[config.mk]
export PLATFORM = ihp-sg13g2
export DESIGN_NAME = tx_am_scheduler_flat
export DESIGN_NICKNAME = d
export VERILOG_FILES = /design/src/rtl/tx_am_scheduler_pkg.sv /design/src/rtl/tx_am_scheduler_if.sv /design/src/rtl/tx_am_scheduler_am_slot_counter.sv /design/src/rtl/tx_am_scheduler.sv /design/src/flat_wrapper.sv
export SDC_FILE = /design/constraint.sdc
export NUM_CORES = 1
export LEC_CHECK = 0
export ABC_CLOCK_PERIOD_IN_PS = 2500
export BUFFER_PORTS_ARGS = -buffer_cell sg13g2_buf_2
export CELL_PAD_IN_SITES_DETAIL_PLACEMENT = 1
export CELL_PAD_IN_SITES_GLOBAL_PLACEMENT = 1
export CORE_UTILIZATION = 46
export CTS_CLUSTER_SIZE = 5
export DETAILED_ROUTE_END_ITERATION = 8
export PLACE_DENSITY_LB_ADDON = 0.1
export RECOVER_POWER = 25
export SETUP_SLACK_MARGIN = 0.02
export SLEW_MARGIN = 20
export SYNTH_ARGS = -nofsm -noshare
export SYNTH_HDL_FRONTEND = slang
export SYNTH_SLANG_ARGS = --single-unit
[constraint.sdc]
create_clock -name i_clock -period 2.5 [get_ports i_clock]
set_input_delay 0 -clock i_clock [delete_from_list [all_inputs] [get_ports i_clock]]
set_output_delay 0 -clock i_clock [all_outputs]
set_load 0.01 [all_outputs]
[src/rtl/tx_am_scheduler_pkg.sv]
`default_nettype none
// ============================================================================
//  Module      : tx_am_scheduler_pkg
//  Description : Shared block-type codes, widths and defaults for the TX slot
//                scheduler and its encoder-side consumers.
//  Revision    : 1.0  initial release
// ============================================================================
package tx_am_scheduler_pkg;

    localparam int c_nb_data_coded_def = 66;
    localparam int c_n_lanes_def       = 20;
    localparam int c_am_period_def     = 327680;
    localparam int c_max_deficit_def   = 63;

    localparam int c_type_w    = 4;
    localparam int c_lane_w    = 5;
    localparam int c_deficit_w = 6;

    typedef enum logic [c_type_w-1:0] {
        TYPE_E = 4'b0000,
        TYPE_T = 4'b0001,
        TYPE_C = 4'b0010,
        TYPE_S = 4'b0100,
        TYPE_D = 4'b1000
    } tx_type_e;

    // Frame tracking: start opens a frame, terminate or idle closes it.
    function automatic logic next_in_frame(input logic cur, input logic [c_type_w-1:0] blk_type);
        case (blk_type)
            TYPE_S:         return 1'b1;
            TYPE_T, TYPE_C: return 1'b0;
            default:        return cur;
        endcase
    endfunction

endpackage
`default_nettype wire

[src/rtl/tx_am_scheduler_if.sv]
`default_nettype none
// ============================================================================
//  Module      : tx_am_scheduler_if
//  Description : Upstream block channel and encoder-side outputs of the TX
//                slot scheduler.
//  Revision    : 1.0  initial release
// ============================================================================
interface tx_am_scheduler_if
    import tx_am_scheduler_pkg::*;
#(
    parameter int NB_DATA_CODED = c_nb_data_coded_def
);
    logic                      i_enable;
    logic                      i_valid;
    logic [c_type_w-1:0]       i_tx_type;
    logic [NB_DATA_CODED-1:0]  i_tx_coded;
    logic                      o_ready;
    logic                      o_enc_valid;
    logic [c_type_w-1:0]       o_tx_type;
    logic [NB_DATA_CODED-1:0]  o_tx_coded;
    logic                      o_am_insert;
    logic [c_lane_w-1:0]       o_am_lane;
    logic [c_deficit_w-1:0]    o_deficit;
    logic                      o_deficit_ovf;

    // Scheduler side
    modport slave (
        input  i_enable, i_valid, i_tx_type, i_tx_coded,
        output o_ready, o_enc_valid, o_tx_type, o_tx_coded,
               o_am_insert, o_am_lane, o_deficit, o_deficit_ovf
    );

    // Upstream source / encoder side
    modport master (
        output i_enable, i_valid, i_tx_type, i_tx_coded,
        input  o_ready, o_enc_valid, o_tx_type, o_tx_coded,
               o_am_insert, o_am_lane, o_deficit, o_deficit_ovf
    );

endinterface
`default_nettype wire

[src/rtl/tx_am_scheduler_am_slot_counter.sv]
`default_nettype none
// ============================================================================
//  Module      : am_slot_counter
//  Description : Slot counter over one AM period; flags the AM slots at the
//                head of each period and supplies their lane index.
//  Revision    : 1.0  initial release
// ============================================================================
module am_slot_counter
    import tx_am_scheduler_pkg::*;
#(
    parameter int N_LANES   = c_n_lanes_def,
    parameter int AM_PERIOD = c_am_period_def
) (
    input  wire logic                i_clock,
    input  wire logic                i_reset,
    input  wire logic                i_enable,
    output logic                     o_am_slot,
    output logic [c_lane_w-1:0]      o_am_lane
);

    localparam int CNT_W = (AM_PERIOD > 1) ? $clog2(AM_PERIOD) : 1;

    logic [CNT_W-1:0] r_slot_cnt;

    always_ff @(posedge i_clock) begin
        if (i_reset) begin
            r_slot_cnt <= '0;
        end else if (i_enable) begin
            if (r_slot_cnt == CNT_W'(AM_PERIOD - 1)) begin
                r_slot_cnt <= '0;
            end else begin
                r_slot_cnt <= r_slot_cnt + 1'b1;
            end
        end
    end

    assign o_am_slot = (r_slot_cnt < CNT_W'(N_LANES));
    assign o_am_lane = c_lane_w'(r_slot_cnt);

endmodule
`default_nettype wire

[src/rtl/tx_am_scheduler.sv]
`default_nettype none
// ============================================================================
//  Module      : tx_am_scheduler
//  Description : Reserves AM slots every AM period, stalls upstream during them
//                and repays the lost bandwidth by deleting inter-frame idles.
//  Revision    : 1.0  initial release
// ============================================================================
module tx_am_scheduler
    import tx_am_scheduler_pkg::*;
#(
    parameter int NB_DATA_CODED = c_nb_data_coded_def,
    parameter int N_LANES       = c_n_lanes_def,
    parameter int AM_PERIOD     = c_am_period_def,
    parameter int MAX_DEFICIT   = c_max_deficit_def
) (
    input  wire logic          i_clock,
    input  wire logic          i_reset,
    tx_am_scheduler_if.slave   bus
);

    logic                      w_slot;
    logic                      w_am_slot;
    logic [c_lane_w-1:0]       w_am_lane;
    logic                      w_accept;
    logic                      w_delete;
    logic                      w_forward;
    logic                      w_deficit_sat;

    logic                      r_enc_valid;
    logic [c_type_w-1:0]       r_tx_type;
    logic [NB_DATA_CODED-1:0]  r_tx_coded;
    logic                      r_am_insert;
    logic [c_lane_w-1:0]       r_am_lane;
    logic [c_deficit_w-1:0]    r_deficit;
    logic                      r_deficit_ovf;
    logic                      r_in_frame;

    am_slot_counter #(
        .N_LANES   (N_LANES),
        .AM_PERIOD (AM_PERIOD)
    ) u_am_slot_counter (
        .i_clock   (i_clock),
        .i_reset   (i_reset),
        .i_enable  (bus.i_enable),
        .o_am_slot (w_am_slot),
        .o_am_lane (w_am_lane)
    );

    assign w_slot        = bus.i_enable && !i_reset;
    assign bus.o_ready   = w_slot && !w_am_slot;
    assign w_accept      = bus.i_valid && bus.o_ready;
    // Only idles between frames may be dropped, and only while bandwidth is owed.
    assign w_delete      = w_accept && (bus.i_tx_type == TYPE_C) && !r_in_frame
                           && (r_deficit != '0);
    assign w_forward     = w_accept && !w_delete;
    assign w_deficit_sat = (r_deficit == c_deficit_w'(MAX_DEFICIT));

    always_ff @(posedge i_clock) begin
        if (i_reset) begin
            r_enc_valid   <= 1'b0;
            r_tx_type     <= '0;
            r_tx_coded    <= '0;
            r_am_insert   <= 1'b0;
            r_am_lane     <= '0;
            r_deficit     <= '0;
            r_deficit_ovf <= 1'b0;
            r_in_frame    <= 1'b0;
        end else begin
            r_enc_valid <= w_forward;
            r_am_insert <= bus.i_enable && w_am_slot;

            if (bus.i_enable && w_am_slot) begin
                r_am_lane <= w_am_lane;
                if (w_deficit_sat) begin
                    r_deficit_ovf <= 1'b1;
                end else begin
                    r_deficit <= r_deficit + 1'b1;
                end
            end

            if (w_delete) begin
                r_deficit <= r_deficit - 1'b1;
            end

            if (w_forward) begin
                r_tx_type  <= bus.i_tx_type;
                r_tx_coded <= bus.i_tx_coded;
                r_in_frame <= next_in_frame(r_in_frame, bus.i_tx_type);
            end
        end
    end

    assign bus.o_enc_valid   = r_enc_valid;
    assign bus.o_tx_type     = r_tx_type;
    assign bus.o_tx_coded    = r_tx_coded;
    assign bus.o_am_insert   = r_am_insert;
    assign bus.o_am_lane     = r_am_lane;
    assign bus.o_deficit     = r_deficit;
    assign bus.o_deficit_ovf = r_deficit_ovf;

endmodule
`default_nettype wire
[src/flat_wrapper.sv]
// flat-port wrapper written by rule: the top's interface ports become plain ports
module tx_am_scheduler_flat import tx_am_scheduler_pkg::*;
#(
    parameter int NB_DATA_CODED = c_nb_data_coded_def,
    parameter int N_LANES       = c_n_lanes_def,
    parameter int AM_PERIOD     = c_am_period_def,
    parameter int MAX_DEFICIT   = c_max_deficit_def
)
  (i_clock, i_reset, bus_i_enable, bus_i_valid, bus_i_tx_type, bus_i_tx_coded, bus_o_ready, bus_o_enc_valid, bus_o_tx_type, bus_o_tx_coded, bus_o_am_insert, bus_o_am_lane, bus_o_deficit, bus_o_deficit_ovf);
  tx_am_scheduler_if #(.NB_DATA_CODED(NB_DATA_CODED)) bus_i ();
  input  wire logic i_clock;
  input  wire logic i_reset;
  input wire logic [$bits(bus_i.i_enable)-1:0] bus_i_enable;
  input wire logic [$bits(bus_i.i_valid)-1:0] bus_i_valid;
  input wire logic [$bits(bus_i.i_tx_type)-1:0] bus_i_tx_type;
  input wire logic [$bits(bus_i.i_tx_coded)-1:0] bus_i_tx_coded;
  output wire logic [$bits(bus_i.o_ready)-1:0] bus_o_ready;
  output wire logic [$bits(bus_i.o_enc_valid)-1:0] bus_o_enc_valid;
  output wire logic [$bits(bus_i.o_tx_type)-1:0] bus_o_tx_type;
  output wire logic [$bits(bus_i.o_tx_coded)-1:0] bus_o_tx_coded;
  output wire logic [$bits(bus_i.o_am_insert)-1:0] bus_o_am_insert;
  output wire logic [$bits(bus_i.o_am_lane)-1:0] bus_o_am_lane;
  output wire logic [$bits(bus_i.o_deficit)-1:0] bus_o_deficit;
  output wire logic [$bits(bus_i.o_deficit_ovf)-1:0] bus_o_deficit_ovf;
  assign bus_i.i_enable = bus_i_enable;
  assign bus_i.i_valid = bus_i_valid;
  assign bus_i.i_tx_type = bus_i_tx_type;
  assign bus_i.i_tx_coded = bus_i_tx_coded;
  assign bus_o_ready = bus_i.o_ready;
  assign bus_o_enc_valid = bus_i.o_enc_valid;
  assign bus_o_tx_type = bus_i.o_tx_type;
  assign bus_o_tx_coded = bus_i.o_tx_coded;
  assign bus_o_am_insert = bus_i.o_am_insert;
  assign bus_o_am_lane = bus_i.o_am_lane;
  assign bus_o_deficit = bus_i.o_deficit;
  assign bus_o_deficit_ovf = bus_i.o_deficit_ovf;
  tx_am_scheduler #(.NB_DATA_CODED(NB_DATA_CODED), .N_LANES(N_LANES), .AM_PERIOD(AM_PERIOD), .MAX_DEFICIT(MAX_DEFICIT)) u_core (.i_clock(i_clock), .i_reset(i_reset), .bus(bus_i));
endmodule
### Word level (Yosys, flattened, before mapping)

Cells that the tools add are included.

| storage, ports and cells | value |
|---|---|
| register bits | 104 |
| bits of input ports | 74 |
| output and inout bits | 85 |
| word-level logic and storage cells | 43 |

| cells by class | value |
|---|---|
| add/subtract/negate cells | 3 |
| $lt $le $gt $ge | 1 |
| equal/unequal tests | 6 |
| mux-type cells | 5 |
| reduce and logical (&&, ||, !) cells | 19 |

Operators by type and width:

| operator | count |
|---|---|
| $add A19 B1 Y19 const B | 1 |
| $eq A19 B19 Y1 const B | 1 |
| $lt A19 B5 Y1 const B | 1 |
| $mux W19 | 1 |
| $mux W6 | 3 |
| $logic_and A1 B1 Y1 | 8 |
| $add A6 B1 Y6 const B | 1 |
| $eq A6 B6 Y1 const B | 1 |
| $reduce_and A2 Y1 | 3 |
| $reduce_bool A6 Y1 | 1 |
| $sub A6 B1 Y6 const B | 1 |
| $eq A4 B1 Y1 const B | 1 |
| $eq A4 B2 Y1 const B | 1 |
| $eq A4 B3 Y1 const B | 1 |
| $logic_not A1 Y1 | 4 |
| $reduce_bool A2 Y1 | 2 |
| $ne A2 B1 Y1 const B | 1 |
| $pmux W1 S2 | 1 |
| $reduce_or A2 Y1 | 1 |

### Logic depth before layout (Yosys ltp)

Gate-level depths: netlist of run 1.

| logic depth | value |
|---|---|
| depth after elaboration | 10 |
| depth in mapped cells | 10 |
| gate-level depth less buffers | 5 |

### By module

Synthesis of run 1 repeated with hierarchy kept, for this count alone.

| second synthesis, totals | value |
|---|---|
| cells, all modules | 532 |
| area, all modules | 9173.6 um^2 |

Modules (own cells, without submodules):

| module | times used | cells an instance | area an instance (um^2) | sequential area each (um^2) |
|---|---|---|---|---|
| tx_am_scheduler | 1 | 421 | 7301.1 | 4164.0 |
| am_slot_counter | 1 | 111 | 1872.5 | 930.8 |

### Least setup slack after synthesis of run 1

Ideal clock, no wire load.

| timing | value |
|---|---|
| path type | flip-flop to flip-flop |
| from | register u_core.r_deficit[0] (netlist: u_core.bus.o_deficit[0]) |
| to | register u_core.r_tx_coded[10] (netlist: u_core.bus.o_tx_coded[10]) |
| library setup time | 0.128 ns |
| data arrival time | 1.248 ns |
| data required time | 2.372 ns |
| path slack | 1.124 ns |
| stages on the path, launching flop included | 11 |
| path buffers | 5 |
| clock period less this slack | 1.376 ns |
| path through | dfrbpq_1 buf_8 nor4_2 nand3b_1 buf_4 a221oi_1 buf_8 buf_16 buf_16 nand2_2 a21oi_2 |

| between the ends | value |
|---|---|
| longest elaborated chain between the ends | 4 |

Ends and longest elaborated chain:

| element | RTL line | text |
|---|---|---|
| from (decl) | tx_am_scheduler.sv:34 | `logic [c_deficit_w-1:0] r_deficit;` |
| from (signal assigned) | tx_am_scheduler.sv:77 | `r_deficit <= r_deficit + 1'b1;` |
| from (signal assigned) | tx_am_scheduler.sv:82 | `r_deficit <= r_deficit - 1'b1;` |
| $reduce_bool A6 Y1 | tx_am_scheduler.sv:54 | `&& (r_deficit != '0);` |
| $logic_and A1 B1 Y1 | tx_am_scheduler.sv:54 |  |
| $logic_not A1 Y1 | tx_am_scheduler.sv:55 | `assign w_forward = w_accept && !w_delete;` |
| $logic_and A1 B1 Y1 | tx_am_scheduler.sv:55 |  |
| to (signal assigned) | tx_am_scheduler.sv:87 | `r_tx_coded <= bus.i_tx_coded;` |
| to (decl) | tx_am_scheduler.sv:31 | `logic [NB_DATA_CODED-1:0] r_tx_coded;` |

No other way between the ends.
A chain may end at the register's enable or synchronous reset.

### Worst setup path after layout of run 1

| timing | value |
|---|---|
| from | register u_core.r_deficit[0] (netlist: u_core.bus.o_deficit[0]) |
| to | register u_core.r_tx_coded[9] (netlist: u_core.bus.o_tx_coded[9]) |

The elaborated chain is that of the path after synthesis.

==> Flow_metrics.wiki, run 1 <==
{| class="wikitable"
! Metric !! Value
|-
| Status || finished with violations
|-
| Violations in the final reports || max-fanout violations
|-
| Insertion delay to the later sink of the worst-skew pair || 0.30 ns
|-
| Via density || 5.10
|-
| Wire length of the first global-routing pass || 35700 um
|-
| Drt total wl || 23200 um
|-
| Clock Skews || 0.0106 ns
|-
| Ports placed on the boundary || 159
|-
| Wire length the detailed router placed on Metal2 || 14300 um
|-
| Clk pwr share || 0.372
|-
| Endpoint arrival time on the critical path || 2.43 ns
|-
| Setup Total Neg Slack || 0 ns
|-
| Time the worst path needs with I/O delays and setup || 2.25 ns
|-
| Highest achievable clock rate || 0.444 GHz
|-
| TritonCTS buffer count || 17
|-
| Worst hold path stage count || 3
|-
| Number of synthesized register bits || 104
|-
| Share of power burned in registers || 0.578
|-
| Tapcells inserted || 0
|-
| Count of warnings emitted by yosys || 1
|-
| Slew at the pin closest to its max-slew limit || 0.703 ns
|-
| Final GP Congestion || 0.542
|-
| Most used cells in the layout excluding fill and tap cells || buf_2, dfrbpq_1, tiehi
|-
| Overall die height || 182 um
|-
| Switching power as a share of total power || 0.151
|-
| Vias in the first global route || 4957
|-
| Uppermost layer routed || Metal4
|-
| All-Layer GR Usage || 0.0952
|-
| First-pass DRT Iterations || 4
|-
| Area of the core || 0.0210 mm2
|-
| Most common cell after layout, fill and taps aside || buf_2
|-
| Synth Instances || 516
|-
| Category of the worst setup path capture point || register
|-
| Net switching power || 0.592 mW
|-
| Number of port buffers || 158
|-
| Crit path required time || 2.68 ns
|-
| Setup violation total in the final timing report || 0
|-
| Number of nets in the final layout || 950
|-
| Max-fanout violation count || 1
|-
| Post-synthesis instance area || 0.00993 mm2
|-
| Unrepaired setup endpoints after global routing || no
|-
| DRC viols || 0
|-
| Capturing point of the worst reg2reg path || u_core.bus.o_tx_coded[9]
|-
| Dominant synthesized flop cell || dfrbpq_1
|-
| Longest Clk Path Bufs || 2
|-
| Number of vias in the routed layout || 4500
|-
| Number of DRC markers after the initial detailed-route iteration || 223
|-
| Pin count of the biggest net entering global routing || 17
|-
| # H-tree levels || 4
|-
| Post-CTS clock slew at the launch and capture registers of the worst setup and hold paths || 0.03 ns
|-
| TritonCTS clock tree || done
|-
| Post-synthesis mux area share || 0.0183
|-
| Number of cells on the worst reg-to-reg path || 8
|-
| Initial antenna violation count || 0
|-
| Startpoint of the lowest-slack hold path || i_reset
|-
| Avg Inst Size Synth || 19.3 um2
|-
| Routed length per placed instance || 26.3 um
|-
| Hold Violations, Final || 0
|-
| R2r setup slk || 0.25 ns
|-
| Fraction of final layout cells with drive strength greater than 1 || 0.321
|-
| Final cell count without fillers || 882
|-
| Post-route core utilization || 0.646
|-
| Comb power frac || 0.051
|-
| Internal power consumption || 3.34 mW
|-
| Post-DP HPWL || 16600 um
|-
| Diodes inserted || 0
|-
| Worst setup path category || register to register
|-
| Std-Cell Rows || 38
|-
| Placed Area || 0.0117 mm2
|-
| Count of unique library cells instantiated by Yosys || 32
|-
| Post-route standard cell area excluding fillers || 0.0136 mm2
|-
| Growth of design area from synthesis to finish || 36.7%
|-
| Gr ovfl total || 0
|-
| P per Cell Area || 289 mW/mm2
|-
| Portion of the post-synthesis area used by sequential elements || 0.513
|-
| Worst slew margin || 0.720
|-
| Type of element launching the critical path || register
|-
| Source of the worst register-to-register timing path || u_core.bus.o_deficit[0]
|-
| Post-CTS sizing || 0
|-
| Maximum ir drop on the vdd rail || 5690 uV
|-
| Crit share post-route || 0.901
|-
| Main combinational cell family by area after synthesis || simple AND/OR/NAND/NOR gates
|-
| Worst Hold Class || primary input to register
|-
| CP Max Fanout || 8
|-
| Starting utilization of the core area || 0.472
|-
| Share of the synthesized netlist area taken by xor and xnor gates || 0.0248
|-
| Total instance count after detailed placement || 787
|-
| # Max-Cap Violations || 0
|-
| Worst Hold Endpoint || u_core.bus.o_deficit[5]
|-
| Die Wd || 182 um
|-
| Die area || 0.0331 mm2
|-
| Pleak || 470 nW
|-
| DR WL Metal4 || 179 um
|-
| CTS Sinks || 104
|-
| Total Metal3 wirelength after detailed routing || 8810 um
|-
| Final Max Slew Viols || 0
|-
| Clock tree root driver cell || buf_8
|-
| Complex-gate fraction of the synthesized area || 0.119
|-
| Total Power || 3.93 mW
|-
| Area share of and/or/nand/nor cells after synthesis || 0.239
|-
| Post-DRT Antenna Nets || 0
|}
[worst max path at each step]
stage / start / endpoint / cells past startpoint
6_report: u_core.bus.o_deficit[0] / u_core.bus.o_tx_coded[9] / 8
4_1_cts: u_core.bus.o_deficit[0] / u_core.bus.o_tx_coded[9] / 8
3_3_place_gp: u_core.bus.o_deficit[0] / u_core.bus.o_tx_coded[14] / 7
2_1_floorplan: u_core.bus.o_deficit[0] / u_core.bus.o_tx_coded[10] / 10
5_1_grt: u_core.bus.o_deficit[0] / u_core.bus.o_tx_coded[9] / 8
3_5_place_dp: u_core.bus.o_deficit[0] / u_core.bus.o_tx_coded[9] / 8
[metal layers]
layer,track usage,vias up
Metal5,0,-
Metal4,0.00163,0
Metal3,0.127,29
Metal2,0.269,2061
Metal1,-,2410
[critical path: stages, from the launching register on]
cell and delay (ns):
dfrbpq_1 0.26, nor4_2 0.22, nand3b_1 0.25, a221oi_1 0.63, buf_8 0.21, buf_1 0.15
buf_1 0.21, nand2b_1 0.13, a21oi_2 0.06
[area by class of cell]
class                           count  area [um2]
Tie cell                          104         755
Fill cell                        1354        7450
Clock buffer                       17         749
Clock inverter                      8        43.5
Sequential cell                   104        5090
Multi-Input combinational cell    364        3980
Timing Repair Buffer              278        2910
Inverter                            7        38.1
[cell usage after synthesis, types with 11 or more instances]
library cell	n	area share
a21oi_1	11	0.010
a21oi_2	69	0.10
buf_1	14	0.010
buf_8	11	0.026
dfrbpq_1	104	0.51
nand2_1	20	0.015
nand2_2	68	0.075
nand2b_1	73	0.067
nand3_1	13	0.012
nand4_1	11	0.012
nor2_1	34	0.025
[power by group through the flow]
| stage | Clock, mW | Combinational [mW] | Sequential, mW |
|---|---|---|---|
| after floorplan | 0 | 0.0675 | 2.29 |
| after global placement | 0 | 0.120 | 2.29 |
| after detailed placement | 0 | 0.123 | 2.29 |
| after CTS | 1.49 | 0.192 | 2.27 |
| after global routing | 1.55 | 0.215 | 2.27 |
| final | 1.46 | 0.198 | 2.27 |
[logic make-up after synthesis]
| family | count (synthesis) |
|---|---|
| AND/OR/NAND/NOR | 250 |
| flip-flops | 104 |
| AO/OA/AOI/OAI | 87 |
| buffers and inverters | 47 |
| XOR/XNOR | 17 |
| multiplexers | 10 |
| other | 1 |
[sequential cells by signal, indices dropped and copies added (netlist names)]
register,flops
u_core.u_am_slot_counter.r_slot_cnt,19
u_core.bus.o_deficit,6
u_core.bus.o_am_lane,5
u_core.bus.o_tx_type,4
u_core.bus.o_enc_valid,1
u_core.bus.o_tx_coded,66
u_core.r_in_frame,1
u_core.bus.o_am_insert,1
u_core.bus.o_deficit_ovf,1
[per-stage QoR]
step           hold slack (ns)  setup slack, ns
2_1_floorplan           0.0992             1.12
3_3_place_gp             0.167            0.544
3_5_place_dp             0.171            0.264
4_1_cts                 0.0244            0.237
5_1_grt                 0.0483           0.0914
6_report                0.0397            0.247
[repair_timing]
action                                 in CTS  in global routing
hold buffers                               70                  0
endpoints found under the hold margin      71                  0
setup buffers                               0                  0
Power figures use the tool's default switching activity.
==> run 2: changes to the inputs <==
==> constraint.sdc (replaced) <==
create_clock -name i_clock -period 2.5 [get_ports i_clock]
set_input_delay 0.5 -clock i_clock [delete_from_list [all_inputs] [get_ports i_clock]]
set_output_delay 0.5 -clock i_clock [all_outputs]
set_load 0.01 [all_outputs]
==> run 2 against run 1 <==
Critical endpoint is now bus_o_ready; critical path depth fell by 3; the run still ends with max-fanout violations unresolved; sequential cell count did not move; largest power group unchanged; sequential power barely moved; via count fell by 9.8%; hold slack improved by 0.25 ns; maximum frequency rose by 19%; register-to-register slack improved by 0.44 ns; combinational power fell by 37%; die area did not move; clock skew fell by 0.0075 ns; sequential share of layout area rose by 3.7 points; power fell by 2.1%.
==> Flow_metrics.wiki, run 2 (same netlist as run 1, synthesis figures left out) <==
{| class="wikitable"
! Metric !! Value
|-
| Placed Area || 0.0117 mm2 (-0.60%)
|-
| # H-tree levels || 4 (unchanged)
|-
| Ports placed on the boundary || 159 (unchanged)
|-
| Time the worst path needs with I/O delays and setup || 1.90 ns (-0.354 ns)
|-
| Maximum ir drop on the vdd rail || 6040 uV (+6.3%)
|-
| Crit share post-route || 0.760 (-0.141)
|-
| Crit path required time || 2.00 ns (-0.68 ns)
|-
| TritonCTS clock tree || done
|-
| Final Max Slew Viols || 0 (unchanged)
|-
| Category of the worst setup path capture point || primary output
|-
| CP Max Fanout || 8 (unchanged)
|-
| Worst hold margin || 0.291 ns (+0.252 ns)
|-
| Post-CTS clock slew at the launch and capture registers of the worst setup and hold paths || 0.03 ns (about the same)
|-
| Source of the worst register-to-register timing path || u_core.bus.o_deficit[0]
|-
| Number of port buffers || 158 (unchanged)
|-
| Post-DRT Antenna Nets || 0 (unchanged)
|-
| Setup Total Neg Slack || 0 ns (unchanged)
|-
| Total Power || 3.84 mW (-2.1%)
|-
| Fraction of final layout cells with drive strength greater than 1 || 0.340 (+0.0195)
|-
| DR WL Metal4 || 57 um (-68%)
|-
| Type of element launching the critical path || register
|-
| Most common cell after layout, fill and taps aside || buf_2
|-
| Overall die height || 182 um (unchanged)
|-
| Sequence of cells on the critical path || nor4_1 > and4_1 > and2_1 > nor2_1 > buf_2
|-
| Wire length of the first global-routing pass || 31600 um (-11%)
|-
| Gr ovfl total || 0 (unchanged)
|-
| Wire length the detailed router placed on Metal2 || 11800 um (-17%)
|-
| Worst hold path stage count || 2 (-1)
|-
| Total Metal3 wirelength after detailed routing || 8270 um (-6.1%)
|-
| Final GP Congestion || 0.543 (+0.11%)
|-
| Stage delay of the slowest cell on the critical path || 0.28 ns (-0.35 ns)
|-
| Count of filler cells inserted in the layout || 1415 (+4.5%)
|-
| Post-DP HPWL || 16300 um (-1.3%)
|-
| Number of DRC markers after the initial detailed-route iteration || 194 (-13%)
|-
| Worst Hold Class || register to register
|-
| All-Layer GR Usage || 0.0839 (-0.0112)
|-
| Diodes inserted || 0 (unchanged)
|-
| Via density || 5.03 (-1.5%)
|-
| Number of cells on the worst reg-to-reg path || 9 (+1)
|-
| Post-CTS setup buffer count || 0 (unchanged)
|-
| DRC viols || 0 (unchanged)
|-
| Startpoint of the lowest-slack hold path || u_core.r_in_frame
|-
| P per Cell Area || 311 mW/mm2 (+7.5%)
|-
| Growth of design area from synthesis to finish || 24.5%
|-
| Routed length per placed instance || 25.0 um (-5.3%)
|-
| Clock tree root driver cell || buf_8
|-
| Number of cells on the critical path || 5 (-3)
|-
| Total of hold buffers inserted after clock tree synthesis || 0 (-100%)
|-
| Drt total wl || 20200 um (-13%)
|-
| Area of the core || 0.0210 mm2 (unchanged)
|-
| CTS Sinks || 104 (unchanged)
|-
| Violations in the final reports || max-fanout violations
|-
| TritonCTS buffer count || 17 (unchanged)
|-
| Highest achievable clock rate || 0.526 GHz (+19%)
|-
| Max-fanout violation count || 1 (unchanged)
|-
| Post-CTS sizing || 0 (unchanged)
|-
| Die area || 0.0331 mm2 (unchanged)
|-
| Max reg flops || 66 (unchanged)
|-
| Setup violation total in the final timing report || 0 (unchanged)
|-
| Longest Clk Path Bufs || 2 (unchanged)
|-
| Initial antenna violation count || 0 (unchanged)
|-
| # Max-Cap Violations || 0 (unchanged)
|-
| Sum of buffers and inverters on the critical path || 1 (-2)
|-
| Worst slew margin || 0.868 (+0.148)
|-
| Most used cells in the layout excluding fill and tap cells || buf_2, dfrbpq_1, tiehi
|-
| Status || finished with violations
|-
| Critical Path Source || u_core.u_am_slot_counter.r_slot_cnt[5]
|-
| Slowest cell on the critical path || and4_1
|-
| Number of nets in the final layout || 876 (-7.8%)
|-
| Tapcells inserted || 0 (unchanged)
|-
| Std-Cell Rows || 38 (unchanged)
|-
| Endpoint arrival time on the critical path || 1.40 ns (-1.03 ns)
|-
| Post-route standard cell area excluding fillers || 0.0124 mm2 (-8.9%)
|-
| Vias in the first global route || 4562 (-8.0%)
|-
| Number of vias in the routed layout || 4061 (-9.8%)
|-
| Die Wd || 182 um (unchanged)
|-
| Hold Violations, Final || 0 (unchanged)
|-
| Insertion delay to the later sink of the worst-skew pair || 0.30 ns (about the same)
|-
| Pin count of the biggest net entering global routing || 17 (unchanged)
|-
| First-pass DRT Iterations || 4 (unchanged)
|-
| Uppermost layer routed || Metal4
|-
| Pleak || 530 nW (+13%)
|-
| Slew at the pin closest to its max-slew limit || 0.330 ns (-0.372 ns)
|-
| Kind of cell adding the most delay to the critical path || simple AND/OR/NAND/NOR gates
|-
| Clock Skews || 0.00317 ns (-0.00747 ns)
|-
| Unrepaired setup endpoints after global routing || no
|-
| Worst setup path category || register to primary output
|-
| Starting utilization of the core area || 0.472 (unchanged)
|}
==> run 2: cell count changes in the layout (fill, tap and decap cells not counted) <==
cell / change
buf_1: +4
buf_4: +1
buf_2: -7
dlygate4sd3_1: -70
buf_8: -2
==> run 2: power breakdown <==
group | total (mW) | switching (mW) | internal, mW
Combinational | 0.125 | 0.0774 | 0.0474
Sequential | 2.27 | 0.00698 | 2.26
Clock | 1.45 | 0.483 | 0.967
Total | 3.84 | 0.567 | 3.28
==> run 2: final timing paths <==
path | to | slack [ns]
setup reg to reg | u_core.bus.o_tx_coded[31] | 0.69
setup / recovery | bus_o_ready | 0.60
hold / removal | u_core.r_in_frame | 0.29
hold reg to reg | u_core.r_in_frame | 0.29
==> run 2: per-stage QoR <==
step	util	worst slack (ns)	instances
after floorplan	-	1.02	619
after global placement	0.554	0.733	783
after CTS	0.592	0.567	808
after detailed placement	0.554	0.673	783
after global routing	0.588	0.465	808
final	0.588	0.600	808
==> run 2: routing by layer <==
| metal | vias to the layer above | GRT usage |
|---|---|---|
| Metal1 | 2255 | - |
| Metal3 | 20 | 0.123 |
| Metal4 | 0 | 0 |
| Metal5 | - | 0 |
| Metal2 | 1786 | 0.225 |
==> run 2: cell type report <==
type                       count  area, um2  share of cell area
inverter                       7       38.1             0.00308
clock buffer                  17        749              0.0606
tie                          104        755              0.0610
sequential                   104       5090               0.412
multi-input combinational    364       3980               0.322
clock inverter                 8       43.5             0.00352
timing repair buffer         204       1700               0.137
==> run 2: worst reg2reg max path: stages (launching register included) <==
cell and delay (ns):
dfrbpq_1 0.24, nor4_2 0.21, nand3b_1 0.27, a221oi_1 0.19, buf_4 0.15, buf_2 0.14, buf_2 0.14, buf_1 0.16
nand2b_1 0.12, a21oi_2 0.06
